$ cat config.mk
export PLATFORM = ihp-sg13g2
export DESIGN_NAME = apb_slave_regfile
export DESIGN_NICKNAME = d
export VERILOG_FILES = /design/src/rtl/apb_slave_regfile.sv
export SDC_FILE = /design/constraint.sdc
export NUM_CORES = 1
export LEC_CHECK = 0
export ABC_AREA = 1
export BUFFER_PORTS_ARGS = -buffer_cell sg13g2_buf_4
export CORE_MARGIN = 22
export CORE_UTILIZATION = 46
export CTS_CLUSTER_DIAMETER = 40
export CTS_CLUSTER_SIZE = 7
export DETAILED_ROUTE_END_ITERATION = 7
export PLACE_DENSITY = 0.76
export SKIP_CTS_REPAIR_TIMING = 1
export SYNTH_ARGS = -nofsm -noshare
export SYNTH_HDL_FRONTEND = slang
export SYNTH_SLANG_ARGS = --single-unit
$ cat constraint.sdc
create_clock -name i_clk -period 2.35 [get_ports i_clk]
set_input_delay 0.1175 -clock i_clk [delete_from_list [all_inputs] [get_ports i_clk]]
set_output_delay 0.1175 -clock i_clk [all_outputs]
set_load 0.01 [all_outputs]
$ cat src/rtl/apb_slave_regfile.sv
// APB completer with a small 32-bit register file: word 0 is a read-only ID, words 1..NREGS-1 are R/W.
// Define APB_SLAVE_WAIT_EN to insert WAIT_CYCLES wait states per transfer; otherwise every transfer is zero-wait.
module apb_slave_regfile #(
    parameter int          NREGS       = 8,
    parameter int          ADDR_W      = 8,
    parameter logic [31:0] ID_VALUE    = 32'hA0B0_0001,
    parameter int          WAIT_CYCLES = 2
) (
    input  logic                 i_clk,
    input  logic                 i_reset_n,
    input  logic [31:0]          PADDR,
    input  logic                 PWRITE,
    input  logic [31:0]          PWDATA,
    input  logic                 PSELx,
    input  logic                 PENABLE,
    output logic [31:0]          PRDATA,
    output logic                 PREADY,
    output logic                 PSLVERR,
    output logic [NREGS*32-1:0]  o_regs,
    output logic [NREGS-1:0]     o_wr_pulse
);
    localparam int IDX_W = ADDR_W - 2;

    typedef enum logic [1:0] {
        IDLE  = 2'd0,
        READY = 2'd1
`ifdef APB_SLAVE_WAIT_EN
        , WAIT = 2'd2
`endif
    } state_t;

    state_t            state_q, state_d;
    logic [31:0]       regs [NREGS];
    logic [IDX_W-1:0]  idx_q, a_idx, cur_idx;
    logic              wr_q, err_q, a_err, cur_err, cur_wr;
    logic [31:0]       wdata_q, rd_word, prdata_q;
    logic              pslverr_q, setup, commit, enter_rdy, leave_rdy;
    logic [NREGS-1:0]  wr_pulse_q;

    // Decode straight from the bus during setup; later cycles use the latched copy.
    assign a_idx = PADDR[ADDR_W-1:2];
    assign a_err = (PADDR[1:0] != 2'b00)
                 | ((PADDR >> ADDR_W) != 32'd0)
                 | (32'(a_idx) >= NREGS)
                 | (PWRITE & (a_idx == '0));

    assign setup   = (state_q == IDLE) & PSELx & ~PENABLE;
    assign cur_idx = (state_q == IDLE) ? a_idx  : idx_q;
    assign cur_err = (state_q == IDLE) ? a_err  : err_q;
    assign cur_wr  = (state_q == IDLE) ? PWRITE : wr_q;
    assign commit  = (state_q == READY) & PSELx & PENABLE & wr_q & ~err_q;

    always_comb begin
        rd_word = '0;
        for (int i = 0; i < NREGS; i++)
            if (cur_idx == IDX_W'(i)) rd_word = regs[i];
    end

`ifdef APB_SLAVE_WAIT_EN
    logic [3:0] cnt_q;

    always_ff @(posedge i_clk or negedge i_reset_n) begin
        if (!i_reset_n)
            cnt_q <= '0;
        else if (setup)
            cnt_q <= 4'(WAIT_CYCLES);
        else if (state_q == WAIT && cnt_q != '0)
            cnt_q <= cnt_q - 4'd1;
    end
`endif

    always_comb begin
        state_d = state_q;
        case (state_q)
            IDLE: if (setup) begin
`ifdef APB_SLAVE_WAIT_EN
                state_d = (WAIT_CYCLES != 0) ? WAIT : READY;
`else
                state_d = READY;
`endif
            end
`ifdef APB_SLAVE_WAIT_EN
            WAIT: begin
                if (!PSELx)           state_d = IDLE;
                else if (cnt_q <= 4'd1) state_d = READY;
            end
`endif
            READY: if (!PSELx || PENABLE) state_d = IDLE;
            default: state_d = IDLE;
        endcase
    end

    assign enter_rdy = (state_d == READY) & (state_q != READY);
    assign leave_rdy = (state_q == READY) & (state_d != READY);

    always_ff @(posedge i_clk or negedge i_reset_n) begin
        if (!i_reset_n) begin
            state_q    <= IDLE;
            idx_q      <= '0;
            wr_q       <= 1'b0;
            err_q      <= 1'b0;
            wdata_q    <= '0;
            prdata_q   <= '0;
            pslverr_q  <= 1'b0;
            wr_pulse_q <= '0;
        end else begin
            state_q <= state_d;
            if (setup) begin
                idx_q   <= a_idx;
                wr_q    <= PWRITE;
                err_q   <= a_err;
                wdata_q <= PWDATA;
            end
            // Read data is captured once, on entry to READY; errored reads and writes show 0.
            if (enter_rdy) begin
                prdata_q  <= (!cur_err && !cur_wr) ? rd_word : 32'd0;
                pslverr_q <= cur_err;
            end else if (leave_rdy) begin
                prdata_q  <= '0;
                pslverr_q <= 1'b0;
            end
            for (int i = 0; i < NREGS; i++)
                wr_pulse_q[i] <= commit && (idx_q == IDX_W'(i));
        end
    end

    genvar g;
    generate
        for (g = 0; g < NREGS; g++) begin : g_word
            if (g == 0) begin : g_id
                assign regs[g] = ID_VALUE;
            end else begin : g_rw
                always_ff @(posedge i_clk or negedge i_reset_n) begin
                    if (!i_reset_n)
                        regs[g] <= '0;
                    else if (commit && idx_q == IDX_W'(g))
                        regs[g] <= wdata_q;
                end
            end
            assign o_regs[32*g +: 32] = regs[g];
        end
    endgenerate

    assign PREADY     = (state_q == READY);
    assign PRDATA     = prdata_q;
    assign PSLVERR    = pslverr_q;
    assign o_wr_pulse = wr_pulse_q;
endmodule

==> results of run 1 <==
-- critical path, delay by kind of cell, from the launching register on --
kind,cells,cell delay (ns)
AO/OA/AOI/OAI,1,0.06
AND/OR/NAND/NOR,5,0.76
buffers and inverters,4,0.75
flip-flops,1,0.19
-- cell families after synthesis --
group | after synthesis | synth area share
flops | 306 | 0.5592
compound gates | 267 | 0.09036
other cells | 2 | 0.0005415
xor+xnor | 1 | 0.0005415
buf+inv | 207 | 0.09435
simple gates | 845 | 0.2550
-- metal layers --
layer   wire (µm)  vias up
Metal1          -     6689
Metal2      36780     6327
Metal3      33630      452
Metal4       3377        6
Metal5         17        -
-- registers in the layout, indices dropped and copies added (netlist names) --
name and count:
wdata_q 32, o_regs 224, wr_q 1, idx_q 6
state_q 1, PSLVERR 1, o_wr_pulse 8, PRDATA 32
err_q 1
-- metrics by stage --
stage | cells | power (µW) | cell area [µm²] | utilization
floorplan | 1658 | 8020 | 27030 | -
CTS | 2184 | 15880 | 35520 | 0.6190
detailed placement | 2069 | 8530 | 31450 | 0.5481
finish | 2226 | 15940 | 36200 | 0.6309
global placement | 2069 | 8505 | 31450 | 0.5481
global route | 2226 | 16260 | 36200 | 0.6309
-- final cells by class --
| class | instances | area [µm²] |
|---|---|---|
| repair buffers | 603 | 7319 |
| fillers | 2754 | 21180 |
| clock inverters | 25 | 181.4 |
| tie cells | 32 | 232.2 |
| multi-input cells | 1113 | 9273 |
| clock buffers | 90 | 3886 |
| flip-flops and latches | 306 | 14990 |
| inverters | 57 | 319.3 |
-- worst max-delay path by stage --
stage | slack, ns | to | start | depth (start not counted)
2_1_floorplan | 1.18 | PRDATA[27] | state_q[0] | 13
3_3_place_gp | 0.54 | o_regs[183] | state_q[0] | 10
3_5_place_dp | 0.48 | o_regs[183] | state_q[0] | 10
4_1_cts | 0.45 | o_regs[183] | state_q[0] | 10
5_1_grt | 0.27 | o_regs[183] | state_q[0] | 10
6_report | 0.46 | o_regs[183] | state_q[0] | 10
-- power breakdown --
group	total, µW	internal, µW	switching (µW)
clock	7400	5320	2080
sequential	7550	7410	144
combinational	989	400	589
-- cell usage after synthesis, types with 2 or more instances --
library cell  count
a21oi_1          33
nor3_2            2
nand2_2          35
nor3_1            3
buf_16            5
nor2b_2          16
dfrbpq_1        306
inv_1            54
and3_1            2
nand3_1         205
nor4_1            7
nor2_2            7
buf_4            35
nor2b_1          13
buf_8            39
inv_2             2
or2_1             2
buf_2            22
nor2_1          101
buf_1            49
o21ai_1         234
nand2_1         450
==> reports/results.ini, run 1 <==
[status]
status=finished, violations left
failed_checks=fanout limit

[route]
vias=13470
totalWireLength_um=73800
drt-pass1-iter-count=5
wl_per_cell_um=33.16
drc=0
ant_nets=0
drt-vias-per-instance=6.053
drt_iter0_drc=877

[global_route]
top_usage_layer=Metal2
use_metal3=0.1881
grt_overflow=0
grt_max_degree=17
antenna_found_initial=0
grt_pass1_wl_um=106400
use_metal4=0.005272
grt.total_usage=0.1149
grtUsagemetal2=0.2756
grt_pass1_vias=13270

[setup_path]
crit_path_max_incr_delay_ns=0.30
critPathLaunchType=flop
r2r_cells=10
r2r_slack_ns=0.46
crit_chain=buf_1 -> inv_4 -> nor3_2 -> nand3_1 -> nor2_2 -> nand2_1 -> buf_1 -> buf_1 -> nand2_1 -> o21ai_1
criticalPathCategory=reg -> reg
worst_path_most_repeated_cell=buf_1
arrival_ns=2.14
critPathMaxFanout=8
r2r_end=o_regs[183]
end_kind=flop
slowest_stage=nand2_1
rr_startpoint=state_q[0]
required_ns=2.61

[finish]
antenna_cells=0
layout_common_cells=450 x nand2_1, 340 x buf_4, 306 x dfrbpq_1
area_delta_synth_final_pct=35.05
drive_above_1_share=0.2372
fin_nets=2259
final_common_cell=nand2_1

[clocking]
cts_buffer_depth=3
clkLatencyLatePin_ns=0.40
cts_sinks=306
root_buffer=buf_8
clkTransAtPathRegs_ns=0.02
cts_tree=built
ctsHtreeMaxLevel=4
cts_made_buffers=77

[timing]
period_share=0.8027
rsz0062_at_grt=false
timing.hold.ws_ns=0.06990
worst_pin_slew_ns=0.5904
drv_fanout=1
setup_viol=0
fin_skew_ns=0.008867
fin_ws_ns=0.4638
slew_headroom=0.7645
max_freq_ghz=0.5302
fin_setup_tns_ns=0
min_period_ns=1.886
slew_viol_final=0
hold_viol_final=0

[power_and_ir_drop]
p_leak_uw=1.664
power_density_mw_per_mm2=440.3
ir_drop_uv=8010

[synth]
ys_seq_area_frac=0.5592
synth_seq_cells=306
yosys.area.top_type=dfrbpq_1
syn_avg_cell_area_um2=16.47
syn_area_mm2=0.02681
ys.flop_type=dfrbpq_1
yosysWarnings=1
synthCells=1628
synth_top_area_frac=0.5592
synth.distinct_cells=28
synthTopCellsByArea=dfrbpq_1 56%, nand2_1 12%, o21ai_1 7.9%

[place]
dp_hpwl_um=57490
io_buffers=334
gp_congestion=0.5908
place_ws_ns=0.4758

[floorplanning]
die_area_mm2=0.08146
rows=63
pin_count=367
core_mm2=0.05738
die_x_um=285.4
start_util=0.4672
die_height_um=285.4
taps=0

[min_path]
hp-start=PSELx
min-delay-path-class=in -> reg
worstHoldPathCells=4
holdPathEnd=o_wr_pulse[0]

[flow_run]
maxCapViolCount=0

(Power assumes the default switching activity.)
==> inputs of run 2 (changes only) <==
--- a/config.mk
+++ b/config.mk
@@ -5,14 +5,14 @@
 export SDC_FILE = /design/constraint.sdc
 export NUM_CORES = 1
 export LEC_CHECK = 0
-export ABC_AREA = 1
+export ABC_AREA = 0
 export BUFFER_PORTS_ARGS = -buffer_cell sg13g2_buf_4
 export CORE_MARGIN = 22
 export CORE_UTILIZATION = 46
 export CTS_CLUSTER_DIAMETER = 40
 export CTS_CLUSTER_SIZE = 7
 export DETAILED_ROUTE_END_ITERATION = 7
-export PLACE_DENSITY = 0.76
+export PLACE_DENSITY = 0.79
 export SKIP_CTS_REPAIR_TIMING = 1
 export SYNTH_ARGS = -nofsm -noshare
 export SYNTH_HDL_FRONTEND = slang
==> constraint.sdc (replaced) <==
create_clock -name i_clk -period 1.7 [get_ports i_clk]
set_input_delay 0.085 -clock i_clk [delete_from_list [all_inputs] [get_ports i_clk]]
set_output_delay 0.085 -clock i_clk [all_outputs]
set_load 0.01 [all_outputs]
==> reports/results.ini, run 2 <==
[place]
gp_congestion=0.5637  ; -4.6%
place_ws_ns=0.05289  ; -0.4229 ns
io_buffers=334  ; unchanged
placed_area_mm2=0.03031  ; -3.6%
dp_hpwl_um=55040  ; -4.3%

[route]
wl_per_cell_um=44.02  ; +33%
drt-vias-per-instance=6.634  ; +9.6%
totalWireLength_um=72020  ; -2.4%
vias=10850  ; -19%
drt-pass1-iter-count=4  ; -1
ant_nets=0  ; unchanged
drt_iter0_drc=799  ; -8.9%
drc=0  ; unchanged

[setup_path]
crit_chain=buf_1 -> mux2_1 -> buf_1 -> and2_1 -> buf_1 -> a221oi_1 -> o21ai_1
r2r_end=PRDATA[11]
criticalPathCategory=reg -> reg
crit_path_max_incr_delay_ns=0.26  ; -0.04 ns
r2r_slack_ns=0.08  ; -0.39 ns
critPathLaunchType=flop
startpoint=state_q[0]
crit_cells=7  ; -3
arrival_ns=1.84  ; -0.30 ns
critPathMaxFanout=8  ; unchanged
worst_path_most_repeated_cell=buf_1
critPathCapture=PRDATA[11]
end_kind=flop
slowest_stage=dfrbpq_1
r2r_cells=7  ; -3
rr_startpoint=state_q[0]
required_ns=1.91  ; -0.70 ns
path_delay_family=buffers and inverters
cp_num_buf_inv=3  ; -1

[synth]
synthCells=1111  ; -32%
syn_avg_cell_area_um2=23.19  ; +41%
synth.distinct_cells=34  ; +21%
synth_top_cells_by_count=306 x dfrbpq_1, 267 x mux2_1, 89 x a22oi_1, 73 x buf_1, 65 x nand2_1
yosys.area.top_type=dfrbpq_1
ys.flop_type=dfrbpq_1
yosysWarnings=1  ; unchanged
post-synth-top-count-cell=dfrbpq_1
ys_seq_area_frac=0.5820  ; +0.02284
synth_seq_cells=306  ; unchanged
synth_top_area_frac=0.5820  ; +0.02284
syn_area_mm2=0.02576  ; -3.9%
synthTopCellsByArea=dfrbpq_1 58%, mux2_1 19%, a22oi_1 3.7%

[status]
status=completed

[finish]
fin_nets=1674  ; -26%
largest_register_ffs=224  ; unchanged
fin_area_mm2=0.03427  ; -5.3%
antenna_cells=0  ; unchanged
drive_above_1_share=0.3166  ; +0.07943
utilization=0.6192  ; -0.01174
final_common_cell=buf_4
area_delta_synth_final_pct=33.04
layout_common_cells=344 x buf_4, 306 x dfrbpq_1, 267 x mux2_1

[flow_run]
maxCapViolCount=0  ; unchanged

[power_and_ir_drop]
p_int_uw=15980  ; +22%
p_clk_frac=0.428  ; -0.036
p_switching_uw=3222  ; +15%
p_leak_uw=1.670  ; +0.33%
pwr-share-comb=0.042  ; -0.020
power_density_mw_per_mm2=560.5  ; +27%
p_seq_frac=0.530  ; +0.056
swShare=0.1678  ; -0.008499
ir_drop_uv=5922  ; -26%

[floorplanning]
start_util=0.4654  ; -0.001765
taps=0  ; unchanged
die_x_um=280.6  ; -1.7%
rows=62  ; -1.6%
core_mm2=0.05535  ; -3.5%
die_height_um=280.6  ; -1.7%
pin_count=367  ; unchanged
die_area_mm2=0.07876  ; -3.3%

[clocking]
ctsHtreeMaxLevel=3  ; -1
cts_tree=built
cts_buffer_depth=3  ; unchanged
clkTransAtPathRegs_ns=0.03  ; about the same
cts_made_buffers=64  ; -17%
root_buffer=buf_8
clkLatencyLatePin_ns=0.34  ; -0.06 ns
cts_sinks=306  ; unchanged

[timing]
hold_viol_final=0  ; unchanged
period_share=0.9551  ; +0.1525
min_period_ns=1.624  ; -0.2625 ns
rsz0062_at_grt=false
slew_viol_final=0  ; unchanged
setup_viol=0  ; unchanged
fin_skew_ns=0.008225  ; -0.0006418 ns
fin_setup_tns_ns=0  ; unchanged
drv_fanout=0  ; -1
fin_ws_ns=0.07625  ; -0.3875 ns
slew_headroom=0.8381  ; +0.07359
worst_pin_slew_ns=0.4059  ; -0.1845 ns
max_freq_ghz=0.6159  ; +16%

[global_route]
antenna_found_initial=0  ; unchanged
grt.total_usage=0.1150  ; about the same
grt_overflow=0  ; unchanged
grt_max_degree=9  ; -8
grt_pass1_wl_um=98880  ; -7.0%
grt_pass1_vias=10890  ; -18%

[min_path]
min-delay-path-class=in -> reg
worstHoldPathCells=3  ; -1

run 2: cell type report:
type	instances	area (µm²)
fillers	2503	21080
clock inverters	23	170.6
clock buffers	74	3008
tie cells	32	232.2
flip-flops and latches	306	14990
inverters	5	27.22
repair buffers	547	7290
multi-input cells	649	8549
run 2: worst min path at each step:
stage                   to       start  slack (ns)
2_1_floorplan    PRDATA[0]   i_reset_n        0.18
3_3_place_gp     PRDATA[0]   PRDATA[0]        0.28
3_5_place_dp     PRDATA[0]   PRDATA[0]        0.28
4_1_cts        wdata_q[14]  PWDATA[14]       -0.09
5_1_grt         state_q[0]     PENABLE       0.004
6_report        state_q[0]     PENABLE        0.04
run 2: worst reg2reg max path: stages, from the launching register on:
cell	delay [ns]
dfrbpq_1	0.26
buf_1	0.18
mux2_1	0.24
buf_1	0.14
and2_1	0.18
buf_1	0.17
a221oi_1	0.23
o21ai_1	0.10
run 2: kinds of logic (layout without fill, tap and decap cells):
family                    count (synthesis)  in the layout  synth area share
and+or+nand+nor                         198            198           0.06608
xor gates and xnor gates                  1              1         0.0005636
other                                     2             32         0.0005636
muxes                                   275            275            0.1943
AOI/OAI and AO/OA                       175            175           0.07088
DFF                                     306            306            0.5820
buffers and inverters                   154            649           0.08559
run 2: metal layers:
layer / wire length, µm / track usage / up-vias
Metal4: 3059 / 0.001770 / 2
Metal1: - / - / 5179
Metal5: 80 / 0.0004413 / -
Metal3: 32600 / 0.1844 / 397
Metal2: 36280 / 0.2835 / 5276
run 2: power by group through the flow:
stage	Clock, µW	Sequential [µW]	Combinational (µW)
2_1_floorplan	0	10100	514
3_3_place_gp	0	10200	723
3_5_place_dp	0	10200	731
4_1_cts	8200	10200	736
5_1_grt	8480	10200	869
6_report	8210	10200	816
run 2: stage by stage:
step	std cells	hold WS, ns	total power, µW
6_report	1636	0.04165	19210
5_1_grt	1636	0.003772	19540
4_1_cts	1589	-0.08845	19100
3_5_place_dp	1492	0.2784	10980
3_3_place_gp	1492	0.2750	10960
2_1_floorplan	1141	0.1820	10570
==> inputs of run 3 (changes only) <==
--- a/config.mk
+++ b/config.mk
@@ -12,7 +12,8 @@
 export CTS_CLUSTER_DIAMETER = 40
 export CTS_CLUSTER_SIZE = 7
 export DETAILED_ROUTE_END_ITERATION = 7
-export PLACE_DENSITY = 0.79
+export MAX_ROUTING_LAYER = Metal4
+export PLACE_DENSITY = 0.74
 export SKIP_CTS_REPAIR_TIMING = 1
 export SYNTH_ARGS = -nofsm -noshare
 export SYNTH_HDL_FRONTEND = slang
==> reports/results.ini, run 3 (same netlist as run 2, synthesis figures left out) <==
[status]
status=finished, violations left
failed_checks=fanout limit

[global_route]
grt.total_usage=0.1615  ; +0.04652
grt_pass1_wl_um=100200  ; +1.3%
grt_pass1_vias=11250  ; +3.3%
antenna_found_initial=0  ; unchanged
grt_max_degree=17  ; +8
grt_overflow=0  ; unchanged

[timing]
slew_headroom=0.8531  ; +0.01494
max_freq_ghz=0.6019  ; -2.3%
worst_pin_slew_ns=0.3684  ; -0.03747 ns
drv_fanout=1  ; +1
setup_viol=0  ; unchanged
hold_viol_final=0  ; unchanged
period_share=0.9773  ; +0.02213
fin_ws_ns=0.03863  ; -0.03762 ns
rsz0062_at_grt=true
fin_skew_ns=0.01925  ; +0.01102 ns
slew_viol_final=0  ; unchanged
timing.hold.ws_ns=0.08260  ; +0.04095 ns
min_period_ns=1.661  ; +0.03762 ns

[power_and_ir_drop]
finalPower_uw=21260  ; +11%
power_density_mw_per_mm2=606.0  ; +8.1%
p_clk_frac=0.483  ; +0.055
swShare=0.1669  ; -0.0008549
p_seq_frac=0.479  ; -0.051
p_int_uw=17710  ; +11%
p_switching_uw=3548  ; +10%
pwr-share-comb=0.038  ; -0.004
ir_drop_uv=14980  ; +150%
p_leak_uw=1.633  ; -2.2%

[clocking]
cts_sinks=306  ; unchanged
cts_tree=built
root_buffer=buf_8
cts_made_buffers=75  ; +17%
clkTransAtPathRegs_ns=0.02  ; about the same
ctsHtreeMaxLevel=4  ; +1
clkLatencyLatePin_ns=0.40  ; +0.06 ns
cts_buffer_depth=3  ; unchanged

[route]
drt-pass1-iter-count=4  ; unchanged
drt_iter0_drc=597  ; -25%
ant_nets=0  ; unchanged
drt-vias-per-instance=6.590  ; -0.68%
totalWireLength_um=72120  ; +0.14%
drc=0  ; unchanged
wl_per_cell_um=43.34  ; -1.5%
vias=10970  ; +1.0%

[finish]
largest_register_ffs=224  ; unchanged
utilization=0.6339  ; +0.01469
layout_common_cells=347 x buf_4, 306 x dfrbpq_1, 265 x mux2_1
antenna_cells=0  ; unchanged
final_common_cell=buf_4
nFillCells=2497  ; -0.24%
area_delta_synth_final_pct=36.19
fin_area_mm2=0.03508  ; +2.4%
multi_input_area_mm2=0.008553  ; about the same
drive_above_1_share=0.3161  ; -0.0005201
regArea_mm2=0.01499  ; unchanged
fin_nets=1700  ; +1.6%

[floorplanning]
die_height_um=280.6  ; unchanged
start_util=0.4654  ; unchanged
die_x_um=280.6  ; unchanged
taps=0  ; unchanged
core_mm2=0.05535  ; unchanged
rows=62  ; unchanged
pin_count=367  ; unchanged
die_area_mm2=0.07876  ; unchanged

[place]
place_ws_ns=-0.009826  ; -0.06272 ns
placed_area_mm2=0.03022  ; -0.29%
gp_congestion=0.7065  ; +25%
dp_hpwl_um=55180  ; +0.25%
io_buffers=334  ; unchanged

[setup_path]
critPathMaxFanout=8  ; unchanged
r2r_end=PRDATA[8]
startpoint=PENABLE
end_kind=flop
r2r_cells=11  ; +4
required_ns=1.96  ; +0.05 ns
arrival_ns=1.92  ; +0.08 ns
r2r_slack_ns=0.09  ; about the same
critPathLaunchType=primary input
rr_startpoint=state_q[0]
criticalPathCategory=in -> reg

[min_path]
worstHoldPathCells=4  ; +1
holdPathEnd=o_wr_pulse[0]
min-delay-path-class=in -> reg
hp-start=PSELx

[flow_run]
maxCapViolCount=0  ; unchanged

-- run 3: cell types whose count changed in the layout (fill, tap and decap cells not counted), moves of 2 or more --
cell	delta
inv_1	-3
buf_1	+24
buf_8	-24
buf_16	+25
mux2_2	+2
mux2_1	-2
dlygate4sd3_1	+2
buf_4	+3
-- run 3: layer usage --
| metal | global-route usage | routed length, µm | up-vias |
|---|---|---|---|
| Metal5 | - | 0 | - |
| Metal4 | 0.007024 | 3381 | 0 |
| Metal3 | 0.1895 | 32990 | 401 |
| Metal2 | 0.2803 | 35750 | 5346 |
| Metal1 | - | - | 5218 |
-- run 3: how the worst max path moves through the flow --
| stage | to | slack [ns] |
|---|---|---|
| after CTS | o_regs[166] | 0.004 |
| after floorplan | o_regs[162] | 0.47 |
| after global routing | PRDATA[8] | -0.03 |
| after global placement | o_regs[171] | 0.02 |
| after detailed placement | o_regs[165] | -0.01 |
| final | PRDATA[29] | 0.04 |
-- run 3: critical path: stages --
cell and delay [ns]:
dlygate4sd3_1 0.37, buf_4 0.09, nor2b_1 0.07, dlygate4sd3_1 0.38
buf_1 0.14, xnor2_1 0.17, buf_4 0.18, buf_1 0.23
a22oi_1 0.15, o21ai_1 0.06
-- run 3: final cells by class --
type | count | share of cell area
sequential | 306 | 0.4273
multi-input combinational | 649 | 0.2438
clock buffer | 89 | 0.1114
inverter | 5 | 0.0007758
clock inverter | 21 | 0.004603
tie | 32 | 0.006620
timing repair buffer | 562 | 0.2055
-- run 3: power groups by stage --
stage                     logic (µW)  registers [µW]  clock network, µW
after global routing             864           10200              10600
after floorplan                  514           10100                  0
after global placement           711           10200                  0
final                            808           10200              10300
after CTS                        725           10200              10300
after detailed placement         719           10200                  0
-- run 3: metrics by stage --
stage | TNS, ns | std cells
global route | -0.08433 | 1664
global placement | 0 | 1506
CTS | 0 | 1616
finish | 0 | 1664
detailed placement | -0.07020 | 1506
floorplan | 0 | 1141
